**src/rtl/harmonic_sequencer_pkg.sv**
```systemverilog
// rtl/harmonic_sequencer_pkg.sv - shared states and constants for the harmonic sequencer and its adder
package harmonic_sequencer_pkg;

    typedef enum logic [2:0] {
        S_IDLE,
        S_CLEAR,
        S_ADDR,
        S_LUT,
        S_START,
        S_WAIT,
        S_NEXT,
        S_DONE
    } state_t;

    // Fractional bits of the amplitude; the scaled-sample adder uses the same value
    localparam int DIVISOR_BITS = 9;
    localparam int AMP_UNITY    = (1 << DIVISOR_BITS) - 1;

    // A harmonic increment at or above 2^NYQUIST_BIT would alias
    localparam int NYQUIST_BIT  = 31;

endpackage

```
**src/rtl/harmonic_phase_gen.sv**
```systemverilog
// rtl/harmonic_phase_gen.sv - fundamental and per-harmonic phase accumulators
module harmonic_phase_gen #(
    parameter int LUT_ADDR_BITS = 11
) (
    input  logic                     i_Clock,
    input  logic                     i_Reset,
    input  logic                     i_Load,
    input  logic                     i_Step,
    input  logic [31:0]              i_Freq_Inc,
    output logic [LUT_ADDR_BITS-1:0] o_Lut_Addr,
    output logic                     o_Nyquist
);
    import harmonic_sequencer_pkg::*;

    logic [31:0] r_p;
    logic [31:0] r_h_phase;
    logic [32:0] r_h_inc;
    logic [31:0] w_p_next;

    assign w_p_next   = r_p + i_Freq_Inc;
    assign o_Lut_Addr = r_h_phase[31 -: LUT_ADDR_BITS];
    // Bit 32 is the sticky overflow of the harmonic increment, so it also counts as past Nyquist
    assign o_Nyquist  = |r_h_inc[32:NYQUIST_BIT];

    // Load starts a new sample at harmonic 1; step advances to the next harmonic
    always_ff @(posedge i_Clock) begin
        if (i_Reset) begin
            r_p       <= 32'd0;
            r_h_phase <= 32'd0;
            r_h_inc   <= 33'd0;
        end else if (i_Load) begin
            r_p       <= w_p_next;
            r_h_phase <= w_p_next;
            r_h_inc   <= {1'b0, i_Freq_Inc};
        end else if (i_Step) begin
            r_h_phase <= r_h_phase + r_p;
            if (!r_h_inc[32]) begin
                r_h_inc <= {1'b0, r_h_inc[31:0]} + {1'b0, i_Freq_Inc};
            end
        end
    end

endmodule

```
**src/rtl/harmonic_sequencer.sv**
```systemverilog
// rtl/harmonic_sequencer.sv - walks the harmonics of each output sample and feeds the scaled-sample adder
module harmonic_sequencer #(
    parameter int HARMONICS     = 64,
    parameter int LUT_ADDR_BITS = 11,
    parameter int DIVISOR_BITS  = harmonic_sequencer_pkg::DIVISOR_BITS
) (
    input  logic                     i_Clock,
    input  logic                     i_Reset,
    input  logic                     i_Sample_Tick,
    input  logic [31:0]              i_Freq_Inc,
    input  logic [15:0]              i_Harm_Scale,
    output logic [LUT_ADDR_BITS-1:0] o_Lut_Addr,
    input  logic [15:0]              i_Lut_Data,
    output logic                     o_Clear_Accumulator,
    output logic                     o_Start,
    output logic [15:0]              o_Multiple,
    output logic [15:0]              o_Sample,
    input  logic                     i_Adder_Done,
    output logic                     o_Sample_Ready,
    output logic                     o_Busy,
    output logic                     o_Overrun
);
    import harmonic_sequencer_pkg::*;

    localparam logic [7:0]  LAST_HARMONIC = 8'(HARMONICS);
    localparam logic [15:0] AMP_START     = 16'((1 << DIVISOR_BITS) - 1);

    state_t                   r_state;
    state_t                   w_state_next;
    logic                     w_load;
    logic                     w_step;
    logic                     w_nyquist;
    logic                     w_stop;
    logic [LUT_ADDR_BITS-1:0] w_lut_addr;

    logic [15:0]              r_amp;
    logic [7:0]               r_n;
    logic                     r_busy;
    logic                     r_start;
    logic                     r_overrun;
    logic [LUT_ADDR_BITS-1:0] r_lut_addr;
    logic [15:0]              r_sample;
    logic [15:0]              r_multiple;

    harmonic_phase_gen #(
        .LUT_ADDR_BITS (LUT_ADDR_BITS)
    ) u_phase_gen (
        .i_Clock    (i_Clock),
        .i_Reset    (i_Reset),
        .i_Load     (w_load),
        .i_Step     (w_step),
        .i_Freq_Inc (i_Freq_Inc),
        .o_Lut_Addr (w_lut_addr),
        .o_Nyquist  (w_nyquist)
    );

    // A harmonic is skipped (and the sample finished) once it aliases or its amplitude decays away
    assign w_stop = w_nyquist || (r_amp == 16'd0);

    // State register
    always_ff @(posedge i_Clock) begin
        if (i_Reset) begin
            r_state <= S_IDLE;
        end else begin
            r_state <= w_state_next;
        end
    end

    // Next-state and phase-generator controls
    always_comb begin
        w_state_next = r_state;
        w_load       = 1'b0;
        w_step       = 1'b0;
        case (r_state)
            S_IDLE: begin
                if (i_Sample_Tick) begin
                    w_load       = 1'b1;
                    w_state_next = S_CLEAR;
                end
            end
            S_CLEAR: w_state_next = S_ADDR;
            S_ADDR:  w_state_next = w_stop ? S_DONE : S_LUT;
            S_LUT:   w_state_next = S_START;
            S_START: w_state_next = S_WAIT;
            S_WAIT: begin
                // r_start is high only in the first WAIT cycle, where the adder's Done is still stale
                if (!r_start && i_Adder_Done) begin
                    w_state_next = S_NEXT;
                end
            end
            S_NEXT: begin
                w_step       = 1'b1;
                w_state_next = (r_n == LAST_HARMONIC) ? S_DONE : S_ADDR;
            end
            S_DONE:  w_state_next = S_IDLE;
            default: w_state_next = S_IDLE;
        endcase
    end

    // Harmonic counter, amplitude decay and registered adder/LUT outputs
    always_ff @(posedge i_Clock) begin
        if (i_Reset) begin
            r_amp      <= 16'd0;
            r_n        <= 8'd0;
            r_busy     <= 1'b0;
            r_start    <= 1'b0;
            r_overrun  <= 1'b0;
            r_lut_addr <= '0;
            r_sample   <= 16'd0;
            r_multiple <= 16'd0;
        end else begin
            r_start   <= (r_state == S_START);
            r_overrun <= i_Sample_Tick && (r_state != S_IDLE);
            case (r_state)
                S_IDLE: begin
                    if (i_Sample_Tick) begin
                        r_amp  <= AMP_START;
                        r_n    <= 8'd1;
                        r_busy <= 1'b1;
                    end
                end
                S_ADDR: begin
                    if (!w_stop) begin
                        r_lut_addr <= w_lut_addr;
                    end
                end
                S_START: begin
                    r_sample   <= i_Lut_Data;
                    r_multiple <= r_amp;
                end
                S_NEXT: begin
                    r_n   <= r_n + 8'd1;
                    r_amp <= 16'(({16'd0, r_amp} * {16'd0, i_Harm_Scale}) >> DIVISOR_BITS);
                end
                S_DONE: r_busy <= 1'b0;
                default: ;
            endcase
        end
    end

    assign o_Lut_Addr          = r_lut_addr;
    assign o_Clear_Accumulator = (r_state == S_CLEAR);
    assign o_Start             = r_start;
    assign o_Multiple          = r_multiple;
    assign o_Sample            = r_sample;
    assign o_Sample_Ready      = (r_state == S_DONE);
    assign o_Busy              = r_busy;
    assign o_Overrun           = r_overrun;

endmodule

```
**config.mk**
```make
export PLATFORM = asap7
export DESIGN_NAME = harmonic_sequencer
export DESIGN_NICKNAME = d
export VERILOG_FILES = /design/src/rtl/harmonic_sequencer_pkg.sv /design/src/rtl/harmonic_phase_gen.sv /design/src/rtl/harmonic_sequencer.sv
export SDC_FILE = /design/constraint.sdc
export NUM_CORES = 1
export LEC_CHECK = 0
export BUFFER_PORTS_ARGS = -buffer_cell BUFx2_ASAP7_75t_R
export CAP_MARGIN = 20
export CORE_ASPECT_RATIO = 1.5
export CORE_MARGIN = 1.2
export CORE_UTILIZATION = 55
export CORNER = TC
export CTS_CLUSTER_DIAMETER = 40
export DETAILED_ROUTE_END_ITERATION = 10
export GPL_TIMING_DRIVEN = 0
export PLACE_DENSITY = 0.78
export REMOVE_ABC_BUFFERS = 1
export SETUP_SLACK_MARGIN = 30.0
export SLEW_MARGIN = 30
export SYNTH_ARGS = -nofsm -noshare
export SYNTH_HDL_FRONTEND = slang
export SYNTH_HIERARCHICAL = 1
export SYNTH_MINIMUM_KEEP_SIZE = 0
export SYNTH_SLANG_ARGS = --single-unit
```
**constraint.sdc**
```tcl
# times in ps, capacitances in fF
create_clock -name i_Clock -period 920 [get_ports i_Clock]
set_clock_uncertainty 20 [all_clocks]
set_input_delay 184 -clock i_Clock [delete_from_list [all_inputs] [get_ports i_Clock]]
set_output_delay 184 -clock i_Clock [all_outputs]
set_load 5 [all_outputs]
```
==> results.py, run 1 <==
metrics = {
    "outcome": {
        "status": "completed",
    },
    "layout": {
        "drive_above_1_share_pct": 42.4,
        "diodes": 0,
        "nets": 3104,
        "nFillCells": 2884,
        "area_growth_pct": 5.47,
        "regArea_um2": 49.6,
        "fin_util_pct": 58.7,
        "multi_input_area_um2": 238,
    },
    "timing": {
        "layout_worst_path_cycle_share_pct": 95.2,
        "rsz0062_at_grt": "no",
        "finalMaxSlewViolations": 0,
        "hold_violations": 0,
        "fmax_mhz": 1140,
        "setup_viol": 0,
        "period_needed_ps": 876,
        "worst_slew_pin_slew_ps": 216,
        "slew_headroom_pct": 32.6,
        "final.setup.worst_slack_ps": 44.1,
    },
    "clock_network": {
        "root_buffer": "BUFx8",
        "htreeDepth": 4,
        "cts_buffer_depth": 2,
        "clk_latency_ps": 84,
        "clock_sinks": 170,
        "numCtsBuffers": 17,
        "clk_pin_slew_worst_paths_ps": 15,
        "hold_buffers": 0,
        "cts_tree": "done",
    },
    "worst_setup_path": {
        "worst-r2r-cell-count": 24,
        "cp_num_buf_inv": 6,
        "crit_arrival_ps": 923,
        "cp_slowest_cell": "FAx1",
        "max_stage_delay_ps": 66,
        "crit_family": "adder cells",
        "path_class": "primary input to register",
        "worst_setup_path_end_kind": "register",
        "r2r-end": "r_amp[15]",
        "reg2reg_slack_ps": 55,
        "crit_chain": "BUFx2 -> AND2x2 -> FAx1 -> INVx1 -> FAx1 -> INVx1 -> FAx1 -> INVx1 -> FAx1 -> INVx1 -> FAx1 -> INVx1 -> FAx1 -> XOR2x2 -> AND3x1 -> OA21x2 -> AO221x1 -> AO221x1 -> AO221x1 -> XNOR2x1 -> OA21x2 -> NOR2x2",
        "reg2reg_from": "r_amp[4]",
        "worstPathRequired_ps": 967,
        "cp_max_fo": 16,
        "crit_top_cell": "FAx1",
        "startpoint_type": "primary input",
    },
    "logic_synthesis": {
        "ys_seq_elements": 170,
        "netlist.area_leader.share_pct": 15.3,
        "netlist_top_cells_count": "513 x INVx1, 349 x AND2x2, 172 x XNOR2x2",
        "synth_cells": 2858,
        "yosysTopAreaCell": "DFFHQNx1",
        "synthArstFlopShare_pct": 0,
        "ys.warnings.count": 33,
        "ys_seq_area_share_pct": 15.3,
        "ys_types": 54,
        "yosysMostFrequentCell": "INVx1",
        "avgSynthCellArea_um2": 0.113,
        "netlist_top_cells_area": "DFFHQNx1 15%, FAx1 11%, AND2x2 9.4%",
        "syn_area_um2": 324,
        "synthFlopType": "DFFHQNx1",
    },
    "global_routing": {
        "first_global_vias": 23194,
        "track_usage_pct": 11.9,
        "grt_start_max_net_pins": 51,
        "grt_first_pass_wirelength_um": 11100,
        "grt-ovfl-total": 0,
    },
    "floorplanning": {
        "die-area_um2": 713,
        "io_pins": 116,
        "core_um2": 582,
        "die_h_um": 32.1,
        "die_w_um": 22.2,
        "initial_utilization_pct": 55.7,
        "rows": 109,
    },
    "route": {
        "vias_per_cell": 7.60,
        "dr_total_vias": 23542,
        "drc": 0,
        "antenna_left": 0,
        "wl_m3_um": 4230,
        "wirelength_um": 7090,
        "drt_iter0_markers": 554,
        "post_drt_wl_per_cell_um": 2.29,
        "drt-m2-wl_um": 2000,
        "firstDrtPassIters": 6,
        "wl_m4_um": 516,
    },
    "min_path": {
        "worstHoldEndpoint": "u_phase_gen/r_h_phase[14]",
        "hold_depth": 1,
        "hp-start": "u_phase_gen/r_h_phase[14]",
        "hold_class": "register to register",
    },
    "place": {
        "dpl_worst_slack_ps": -117,
        "port_buffers": 115,
        "dpl.hpwl_um": 5710,
        "place_congestion": 0.605,
    },
    "power": {
        "p_leak_nw": 324,
        "pwr_density_cell_nw_per_um2": 4700,
        "max-vdd-ir-drop_v": 0.00199,
        "fin_total_pwr_mw": 1.61,
    },
    "flow_run": {
        "max-cap-violations": 0,
    },
}
## cell families (layout without fill, tap and decap cells)
logic type	count (synthesis)	after routing	share of synthesized area (%)
adders and majority gates	268	268	14.7
xor gates and xnor gates	256	256	12.7
and+or+nand+nor	903	903	25.2
DFF	170	170	15.3
AOI/OAI and AO/OA	567	567	20.6
buffers and inverters	694	714	11.4
## what timing repair did
action                     4_1_cts  5_1_grt
setup endpoints to repair       13        7
setup buffers                   10       14
pin swaps                       10       25
gates resized for setup          9       37
cloned                           0        2
## placed cells by master, fill, tap and decap left out, drive strengths merged, types with 5 or more instances in the layout
cell type / synthesis / final
NAND3: 12 / 12
OA31: 6 / 6
AO221: 52 / 52
FA: 171 / 171
OR2: 78 / 78
NAND2: 159 / 159
AOI22: 7 / 7
OR3: 64 / 64
AO22: 18 / 18
CKINVDC: 0 / 5
XOR2: 75 / 75
AND3: 80 / 80
OR4: 22 / 22
XNOR2: 181 / 181
AO21: 120 / 120
MAJ: 97 / 97
INV: 519 / 525
AND4: 39 / 39
OAI21: 53 / 53
OA21: 94 / 94
AND5: 7 / 7
NOR2: 78 / 78
AND2: 351 / 351
AO32: 22 / 22
AOI221: 8 / 8
DFFHQN: 170 / 170
OA22: 6 / 6
AOI211: 12 / 12
OR5: 10 / 10
AOI21: 51 / 51
OA211: 105 / 105
BUF: 175 / 184
## worst max-delay path by stage
stage          slack [ps]  cells past startpoint        startpoint                       to
6_report               44                     22  i_Harm_Scale[11]                r_amp[15]
5_1_grt                21                     24          r_amp[5]                r_amp[15]
4_1_cts                31                     22          r_amp[1]                r_amp[15]
3_5_place_dp         -117                     23   i_Harm_Scale[1]                r_amp[15]
3_3_place_gp         -185                      7     i_Sample_Tick  u_phase_gen/r_h_inc[17]
2_1_floorplan           4                     22   i_Harm_Scale[4]                r_amp[15]
## layer usage
metal | part of all wire [%] | vias up | global-route usage, %
M7 | 0 | - | 0
M6 | 0 | 0 | 0
M4 | 7.3 | 209 | 2.24
M1 | - | 8886 | -
M5 | 4.8 | 0 | 3.95
M3 | 60 | 1228 | 29.5
M2 | 28 | 13219 | 20.8
## stage by stage
stage,hold WS [ps],instance area (µm²),setup TNS [ps],std cells
after floorplan,43.5,310,0,2683
after global placement,46.9,324,-4697,3016
after detailed placement,47.4,330,-1213,3038
after CTS,48.1,339,0,3080
after global routing,49.4,342,0,3096
final,47.5,342,0,3096
## report_power, final
group          switching [mW]  internal, mW  leakage (nW)
logic                   0.520         0.521           275
registers              0.0439         0.267          38.0
clock network           0.107         0.147          11.0
## flip-flops by register name (all words and copies together), names as in the netlist
name,count
o_Busy,1
r_state,3
r_n,8
u_phase_gen/r_p,32
o_Overrun,1
u_phase_gen/r_h_phase,32
o_Sample,16
o_Lut_Addr,11
o_Multiple,16
o_Start,1
u_phase_gen/r_h_inc,33
r_amp,16
## cell type report
class	instances	area share (%)
timing repair buffer	163	4.84
inverter	519	6.79
sequential	170	14.5
clock inverter	11	0.653
tap	218	1.86
clock buffer	21	1.77
multi-input combinational	1994	69.6
(Power assumes the default switching activity.)
==> run 2: changes to the inputs <==
--- a/config.mk
+++ b/config.mk
@@ -14,12 +14,10 @@
 export CTS_CLUSTER_DIAMETER = 40
 export DETAILED_ROUTE_END_ITERATION = 10
 export GPL_TIMING_DRIVEN = 0
-export PLACE_DENSITY = 0.78
+export PLACE_DENSITY = 0.79
 export REMOVE_ABC_BUFFERS = 1
 export SETUP_SLACK_MARGIN = 30.0
 export SLEW_MARGIN = 30
 export SYNTH_ARGS = -nofsm -noshare
 export SYNTH_HDL_FRONTEND = slang
-export SYNTH_HIERARCHICAL = 1
-export SYNTH_MINIMUM_KEEP_SIZE = 0
 export SYNTH_SLANG_ARGS = --single-unit
==> run 2 against run 1 <==
  * Critical path depth is 2 higher
  * Combinational power rose by 47%
  * Worst hold slack better by 1.4 ps
  * Core utilization is 2.0 points higher
  * Sequential share of layout area rose by 1.2 points
  * Setup slack lost 6.0 ps
  * Register-to-register slack lost 8 ps
  * Largest cell class unchanged
  * Highest routed layer is now M7
==> results.py, run 2 <==
metrics = {
    "outcome": {
        "status": "completed",
    },
    "global_routing": {
        "grt_first_pass_wirelength_um": 9790,
        "gr-usage-m2_pct": 21.4,
        "grt-ovfl-total": 0,
        "busiest_layer": "M3",
        "first_global_vias": 20769,
        "m3_usage_pct": 27.8,
        "track_usage_pct": 11.4,
        "grt_start_max_net_pins": 45,
        "gr-usage-m4_pct": 1.88,
    },
    "route": {
        "drc": 0,
        "wirelength_um": 6230,
        "firstDrtPassIters": 4,
        "vias_per_cell": 7.45,
        "post_drt_wl_per_cell_um": 2.22,
        "antenna_left": 0,
        "drt_iter0_markers": 517,
        "dr_total_vias": 20863,
    },
    "worst_setup_path": {
        "cp_slowest_cell": "FAx1",
        "startpoint_type": "primary input",
        "worstPathRequired_ps": 960,
        "cp_max_fo": 11,
        "worst_setup_path_end_kind": "register",
        "r2r-end": "r_amp[15]",
        "reg2reg_from": "r_amp[1]",
        "crit_arrival_ps": 922,
        "path_class": "primary input to register",
        "crit_chain": "BUFx4 -> AND2x2 -> FAx1 -> INVx1 -> FAx1 -> INVx1 -> FAx1 -> INVx1 -> FAx1 -> INVx1 -> FAx1 -> INVx1 -> FAx1 -> OR2x2 -> MAJx2 -> MAJx2 -> MAJx2 -> MAJx2 -> OAI21x1 -> AOI221x1 -> AOI21x1 -> OA31x2 -> OA21x2 -> OA21x2",
        "reg2reg_slack_ps": 47,
        "worst-r2r-cell-count": 22,
        "crit_top_cell": "FAx1",
        "max_stage_delay_ps": 62,
    },
    "layout": {
        "nets": 2823,
        "multi_input_area_um2": 210,
        "drive_above_1_share_pct": 43.8,
        "largest-register": "u_phase_gen.r_h_inc",
        "largest_register_ffs": 33,
        "regArea_um2": 49.6,
        "fin_cells": 2800,
        "layout_commonest_cell": "INVx1",
        "fin_util_pct": 60.7,
        "top_regs": "u_phase_gen.r_h_inc x33, u_phase_gen.r_h_phase x32, u_phase_gen.r_p x32",
        "nFillCells": 2504,
        "diodes": 0,
        "area_growth_pct": 9.04,
        "final_cell_mix": "457 x INVx1, 274 x AND2x2, 174 x FAx1, 170 x XNOR2x2, 168 x DFFHQNx1",
    },
    "clock_network": {
        "clock_sinks": 170,
        "root_buffer": "BUFx8",
        "htreeDepth": 4,
        "numCtsBuffers": 17,
        "cts_buffer_depth": 2,
        "clk_latency_ps": 85,
        "cts_tree": "done",
        "clk_pin_slew_worst_paths_ps": 14,
    },
    "logic_synthesis": {
        "yosysTopAreaCell": "DFFHQNx1",
        "ys.warnings.count": 1,
        "ys_seq_elements": 170,
        "synthFlopType": "DFFHQNx1",
        "netlist_top_cells_area": "DFFHQNx1 17%, FAx1 12%, XNOR2x2 9.4%",
        "synth_cells": 2518,
        "ys_seq_area_share_pct": 17.1,
        "netlist.area_leader.share_pct": 17.1,
        "synthArstFlopShare_pct": 0,
        "avgSynthCellArea_um2": 0.115,
        "netlist_top_cells_count": "474 x INVx1, 302 x AND2x2, 174 x FAx1",
        "yosysMostFrequentCell": "INVx1",
        "syn_area_um2": 289,
        "ys_types": 38,
    },
    "floorplanning": {
        "io_pins": 116,
        "initial_utilization_pct": 55.7,
        "die_w_um": 21.1,
        "rows": 103,
        "core_um2": 520,
        "die-area_um2": 644,
        "die_h_um": 30.5,
    },
    "timing": {
        "setup_viol": 0,
        "fmax_mhz": 1130,
        "period_needed_ps": 882,
        "rsz0062_at_grt": "yes",
        "layout_worst_path_cycle_share_pct": 95.9,
        "slew_headroom_pct": 34.6,
        "finalMaxSlewViolations": 0,
        "fin_tns_setup_ps": 0,
        "worst_slew_pin_slew_ps": 209,
        "hold_violations": 0,
    },
    "min_path": {
        "hold_class": "register to register",
        "hp-start": "u_phase_gen.r_h_phase[23]",
        "hold_depth": 1,
        "worstHoldEndpoint": "u_phase_gen.r_h_phase[23]",
    },
    "place": {
        "place_congestion": 0.568,
        "port_buffers": 115,
        "dpl.hpwl_um": 4630,
        "dp.cells": 2717,
    },
    "power": {
        "pwr_density_cell_nw_per_um2": 6880,
        "p_comb_share_pct": 70.6,
        "p_leak_nw": 302,
        "p_int_mw": 1.24,
        "pwr-share-seq_pct": 16.8,
        "power_switching_uw": 931,
        "swShare_pct": 42.9,
        "p_clk_share_pct": 12.5,
        "max-vdd-ir-drop_v": 0.00316,
    },
    "flow_run": {
        "max-cap-violations": 0,
    },
}
==> run 2: kinds of logic (layout without fill, tap and decap cells) <==
family	count (synthesis)	count (layout)	share of synthesized area, %
AO/OA/AOI/OAI	510	510	20.4
XOR/XNOR	241	241	13.4
adder cells (fa/ha/maj)	265	265	16.4
flip-flops	170	170	17.1
buffers and inverters	618	694	10.8
AND/OR/NAND/NOR	714	714	21.8
==> run 2: layer usage <==
metal | wire, µm | vias up | part of all wire [%]
M7 | 5 | - | 0.080
M6 | 1 | 4 | 0.016
M5 | 271 | 6 | 4.4
M4 | 513 | 211 | 8.2
M3 | 3590 | 1131 | 58
M2 | 1850 | 11707 | 30
M1 | - | 7804 | -
==> run 2: cell type report <==
type	instances	share of cell area [%]
Clock inverter	13	1.08
Inverter	474	6.70
Tap cell	206	1.90
Clock buffer	19	1.89
Multi-Input combinational cell	1730	66.6
Timing Repair Buffer	188	6.13
Sequential cell	170	15.7
==> run 2: worst max-delay path, delay by kind of cell <==
kind / cells / cell delay [ps]
AO/OA/AOI/OAI: 6 / 156
AND/OR/NAND/NOR: 2 / 65
buffers and inverters: 6 / 129
adder cells (fa/ha/maj): 10 / 383
==> run 2: metrics by stage <==
stage               instance area [µm²]  setup slack (ps)  hold slack (ps)  total power, mW
floorplan                           279             -7.20             41.5             1.62
global placement                    293              -115             46.2             1.75
detailed placement                  298              -134             46.3             1.79
CTS                                 310              30.2             48.1             2.13
global route                        315              7.37             51.3             2.25
finish                              315              38.1             48.9             2.17
==> run 2: worst max-delay path by stage <==
| stage | from | endpoint | slack (ps) | cells past startpoint |
|---|---|---|---|---|
| 5_1_grt | i_Harm_Scale[7] | r_amp[15] | 7 | 24 |
| 2_1_floorplan | i_Harm_Scale[1] | r_amp[15] | -7 | 22 |
| 4_1_cts | i_Harm_Scale[9] | r_amp[15] | 30 | 24 |
| 3_3_place_gp | i_Harm_Scale[5] | r_amp[15] | -115 | 22 |
| 6_report | i_Harm_Scale[5] | r_amp[15] | 38 | 24 |
| 3_5_place_dp | i_Harm_Scale[5] | r_amp[15] | -134 | 22 |
==> run 2: power groups by stage <==
| stage | combinational [mW] | sequential [mW] | clock (mW) |
|---|---|---|---|
| 2_1_floorplan | 1.26 | 0.362 | 0 |
| 3_3_place_gp | 1.38 | 0.369 | 0 |
| 3_5_place_dp | 1.42 | 0.371 | 0 |
| 4_1_cts | 1.50 | 0.365 | 0.273 |
| 5_1_grt | 1.60 | 0.369 | 0.280 |
| 6_report | 1.53 | 0.366 | 0.272 |
==> run 2: what timing repair did <==
item,in CTS,in global routing
gates cloned,0,8
resized for setup,48,56
setup buffers,19,24
hold buffers,0,0
hold endpoints to repair,0,0
pin swaps,29,45
setup endpoints to repair,5,3
==> run 3: changes to the inputs <==
--- a/config.mk
+++ b/config.mk
@@ -14,7 +14,7 @@
 export CTS_CLUSTER_DIAMETER = 40
 export DETAILED_ROUTE_END_ITERATION = 10
 export GPL_TIMING_DRIVEN = 0
-export PLACE_DENSITY = 0.79
+export PLACE_DENSITY = 0.76
 export REMOVE_ABC_BUFFERS = 1
 export SETUP_SLACK_MARGIN = 30.0
 export SLEW_MARGIN = 30
==> constraint.sdc (replaced) <==
# times in ps, capacitances in fF
create_clock -name i_Clock -period 830 [get_ports i_Clock]
set_clock_uncertainty 20 [all_clocks]
set_input_delay 166 -clock i_Clock [delete_from_list [all_inputs] [get_ports i_Clock]]
set_output_delay 166 -clock i_Clock [all_outputs]
set_load 5 [all_outputs]
==> run 3 against run 2 <==
  * The flow now finishes with violations (negative setup slack)
  * Wire length up 3.4%
  * Critical endpoint unchanged
  * Via count up 2.2%
  * Worst hold slack worse by 0.59 ps
  * Die area unchanged
  * Flip-flop and latch count unchanged
==> results.py, run 3 (same netlist as run 2, synthesis figures left out) <==
metrics = {
    "route": {
        "wl_m4_um": 548,
        "drt-m2-wl_um": 1920,
        "post_drt_wl_per_cell_um": 2.25,
        "wirelength_um": 6440,
        "drc": 0,
        "drt_iter0_markers": 480,
        "dr_total_vias": 21317,
        "firstDrtPassIters": 4,
        "vias_per_cell": 7.43,
        "antenna_left": 0,
        "wl_m3_um": 3710,
    },
    "power": {
        "pwr_density_cell_nw_per_um2": 7770,
        "p_leak_nw": 314,
        "max-vdd-ir-drop_v": 0.00411,
    },
    "layout": {
        "nets": 2892,
        "top_regs": "u_phase_gen.r_h_inc x33, u_phase_gen.r_h_phase x32, u_phase_gen.r_p x32",
        "fin_cells": 2869,
        "area_growth_pct": 11.4,
        "layout_commonest_cell": "INVx1",
        "diodes": 0,
        "drive_above_1_share_pct": 45.4,
        "largest-register": "u_phase_gen.r_h_inc",
        "largest_register_ffs": 33,
        "final_area_um2": 322,
        "final_cell_mix": "456 x INVx1, 275 x AND2x2, 174 x FAx1, 170 x XNOR2x2, 167 x DFFHQNx1",
    },
    "clock_network": {
        "clk_latency_ps": 91,
        "cts_tree": "done",
        "clock_sinks": 170,
        "clk_pin_slew_worst_paths_ps": 15,
        "cts_buffer_depth": 2,
        "htreeDepth": 4,
        "root_buffer": "BUFx8",
        "numCtsBuffers": 17,
    },
    "timing": {
        "final.setup.worst_slack_ps": -36.7,
        "hold_ws_ps": 48.3,
        "rsz0062_at_grt": "yes",
        "slew_headroom_pct": 35.2,
        "fmax_mhz": 1150,
        "layout_worst_path_cycle_share_pct": 104,
        "finalMaxSlewViolations": 0,
        "setup_viol": 6,
        "hold_violations": 0,
        "worst_slew_pin_slew_ps": 207,
        "period_needed_ps": 867,
    },
    "place": {
        "dpl_worst_slack_ps": -196,
        "port_buffers": 115,
        "dpl.hpwl_um": 4600,
        "place_congestion": 0.570,
        "dp.cells": 2717,
        "dpl_cell_area_um2": 297,
    },
    "worst_setup_path": {
        "worst_setup_path_end_kind": "register",
        "r2r-end": "r_amp[15]",
        "cp_max_fo": 5,
        "worstPathRequired_ps": 872,
        "worst-r2r-cell-count": 26,
        "crit_arrival_ps": 909,
        "startpoint_type": "register",
        "reg2reg_from": "r_amp[6]",
        "endpoint": "r_amp[15]",
        "reg2reg_slack_ps": -37,
        "startpoint": "r_amp[6]",
        "path_class": "register to register",
    },
    "global_routing": {
        "first_global_vias": 21077,
        "grt_start_max_net_pins": 60,
        "grt_first_pass_wirelength_um": 10200,
        "track_usage_pct": 11.9,
        "grt-ovfl-total": 0,
    },
    "floorplanning": {
        "core_um2": 520,
        "die-area_um2": 644,
        "die_w_um": 21.1,
        "rows": 103,
        "die_h_um": 30.5,
        "io_pins": 116,
        "initial_utilization_pct": 55.7,
    },
    "min_path": {
        "hold_depth": 1,
        "hold_class": "register to register",
    },
    "outcome": {
        "status": "finished with violations",
        "violations": "negative setup slack",
    },
    "flow_run": {
        "max-cap-violations": 0,
    },
}
-- run 3: cell count changes in the layout (fill, tap and decap cells not counted), sizes merged --
| cell | previous run | this run |
|---|---|---|
| INV | 479 | 482 |
| CKINVDC | 8 | 6 |
| BUF | 207 | 275 |
-- run 3: worst min-delay path by stage --
stage | slack, ps | start | endpoint
final | 48 | u_phase_gen.r_h_phase[6] | u_phase_gen.r_h_phase[6]
after global placement | 47 | u_phase_gen.r_h_phase[18] | u_phase_gen.r_h_phase[18]
after global routing | 52 | u_phase_gen.r_h_phase[23] | u_phase_gen.r_h_phase[23]
after floorplan | 41 | r_amp[8] | r_amp[8]
after CTS | 49 | u_phase_gen.r_h_phase[6] | u_phase_gen.r_h_phase[6]
after detailed placement | 45 | r_amp[8] | r_amp[8]
-- run 3: where the power goes --
group	internal [mW]	total, mW	switching (mW)
clock network	0.175	0.300	0.124
registers	0.338	0.404	0.0665
logic	0.941	1.80	0.859
-- run 3: critical path, cell delays in order (launching register included) --
cell	delay (ps)
DFFHQNx1	67
BUFx3	30
INVx2	15
BUFx3	24
AND2x2	23
FAx1	42
INVx1	23
FAx1	46
INVx1	18
FAx1	43
INVx1	19
FAx1	42
INVx1	21
FAx1	47
INVx1	23
FAx1	54
BUFx3	28
XNOR2x2	38
OR2x2	25
OA31x2	30
OAI21x1	21
AOI221x1	25
BUFx6f	26
AOI21x1	14
OA31x2	28
OA21x2	20
OA21x2	20
-- run 3: repair_timing --
| action | 4_1_cts | 5_1_grt |
|---|---|---|
| setup buffers | 84 | 26 |
| pin swaps | 75 | 60 |
| cloned | 8 | 2 |
| hold endpoints to repair | 0 | 0 |
| resized for setup | 124 | 14 |
| endpoints found under the setup margin | 15 | 12 |
| hold buffers | 0 | 0 |
-- run 3: stage by stage --
step	setup TNS [ps]	util [%]	power [mW]
after floorplan	-205	-	1.80
after global placement	-8139	56.4	1.94
after detailed placement	-1658	57.2	1.98
after CTS	-3.96	61.4	2.46
after global routing	-322	62.0	2.59
final	-125	62.0	2.51
-- run 3: layer usage --
metal	track usage, %	share of wire, %	up-vias
M2	22.2	30	11910
M4	2.01	8.5	212
M1	-	-	7945
M7	0	0	-
M6	0	0.047	0
M5	3.31	3.9	2
M3	29.3	58	1248
-- run 3: cell type report --
class / count / area [µm²]
Timing Repair inverter: 3 / 0.175
Timing Repair Buffer: 254 / 26.2
Tap cell: 206 / 6.01
Sequential cell: 170 / 49.6
Clock inverter: 11 / 2.52
Multi-Input combinational cell: 1730 / 210
Clock buffer: 21 / 6.42
Fill cell: 2536 / 197
Inverter: 474 / 21.4
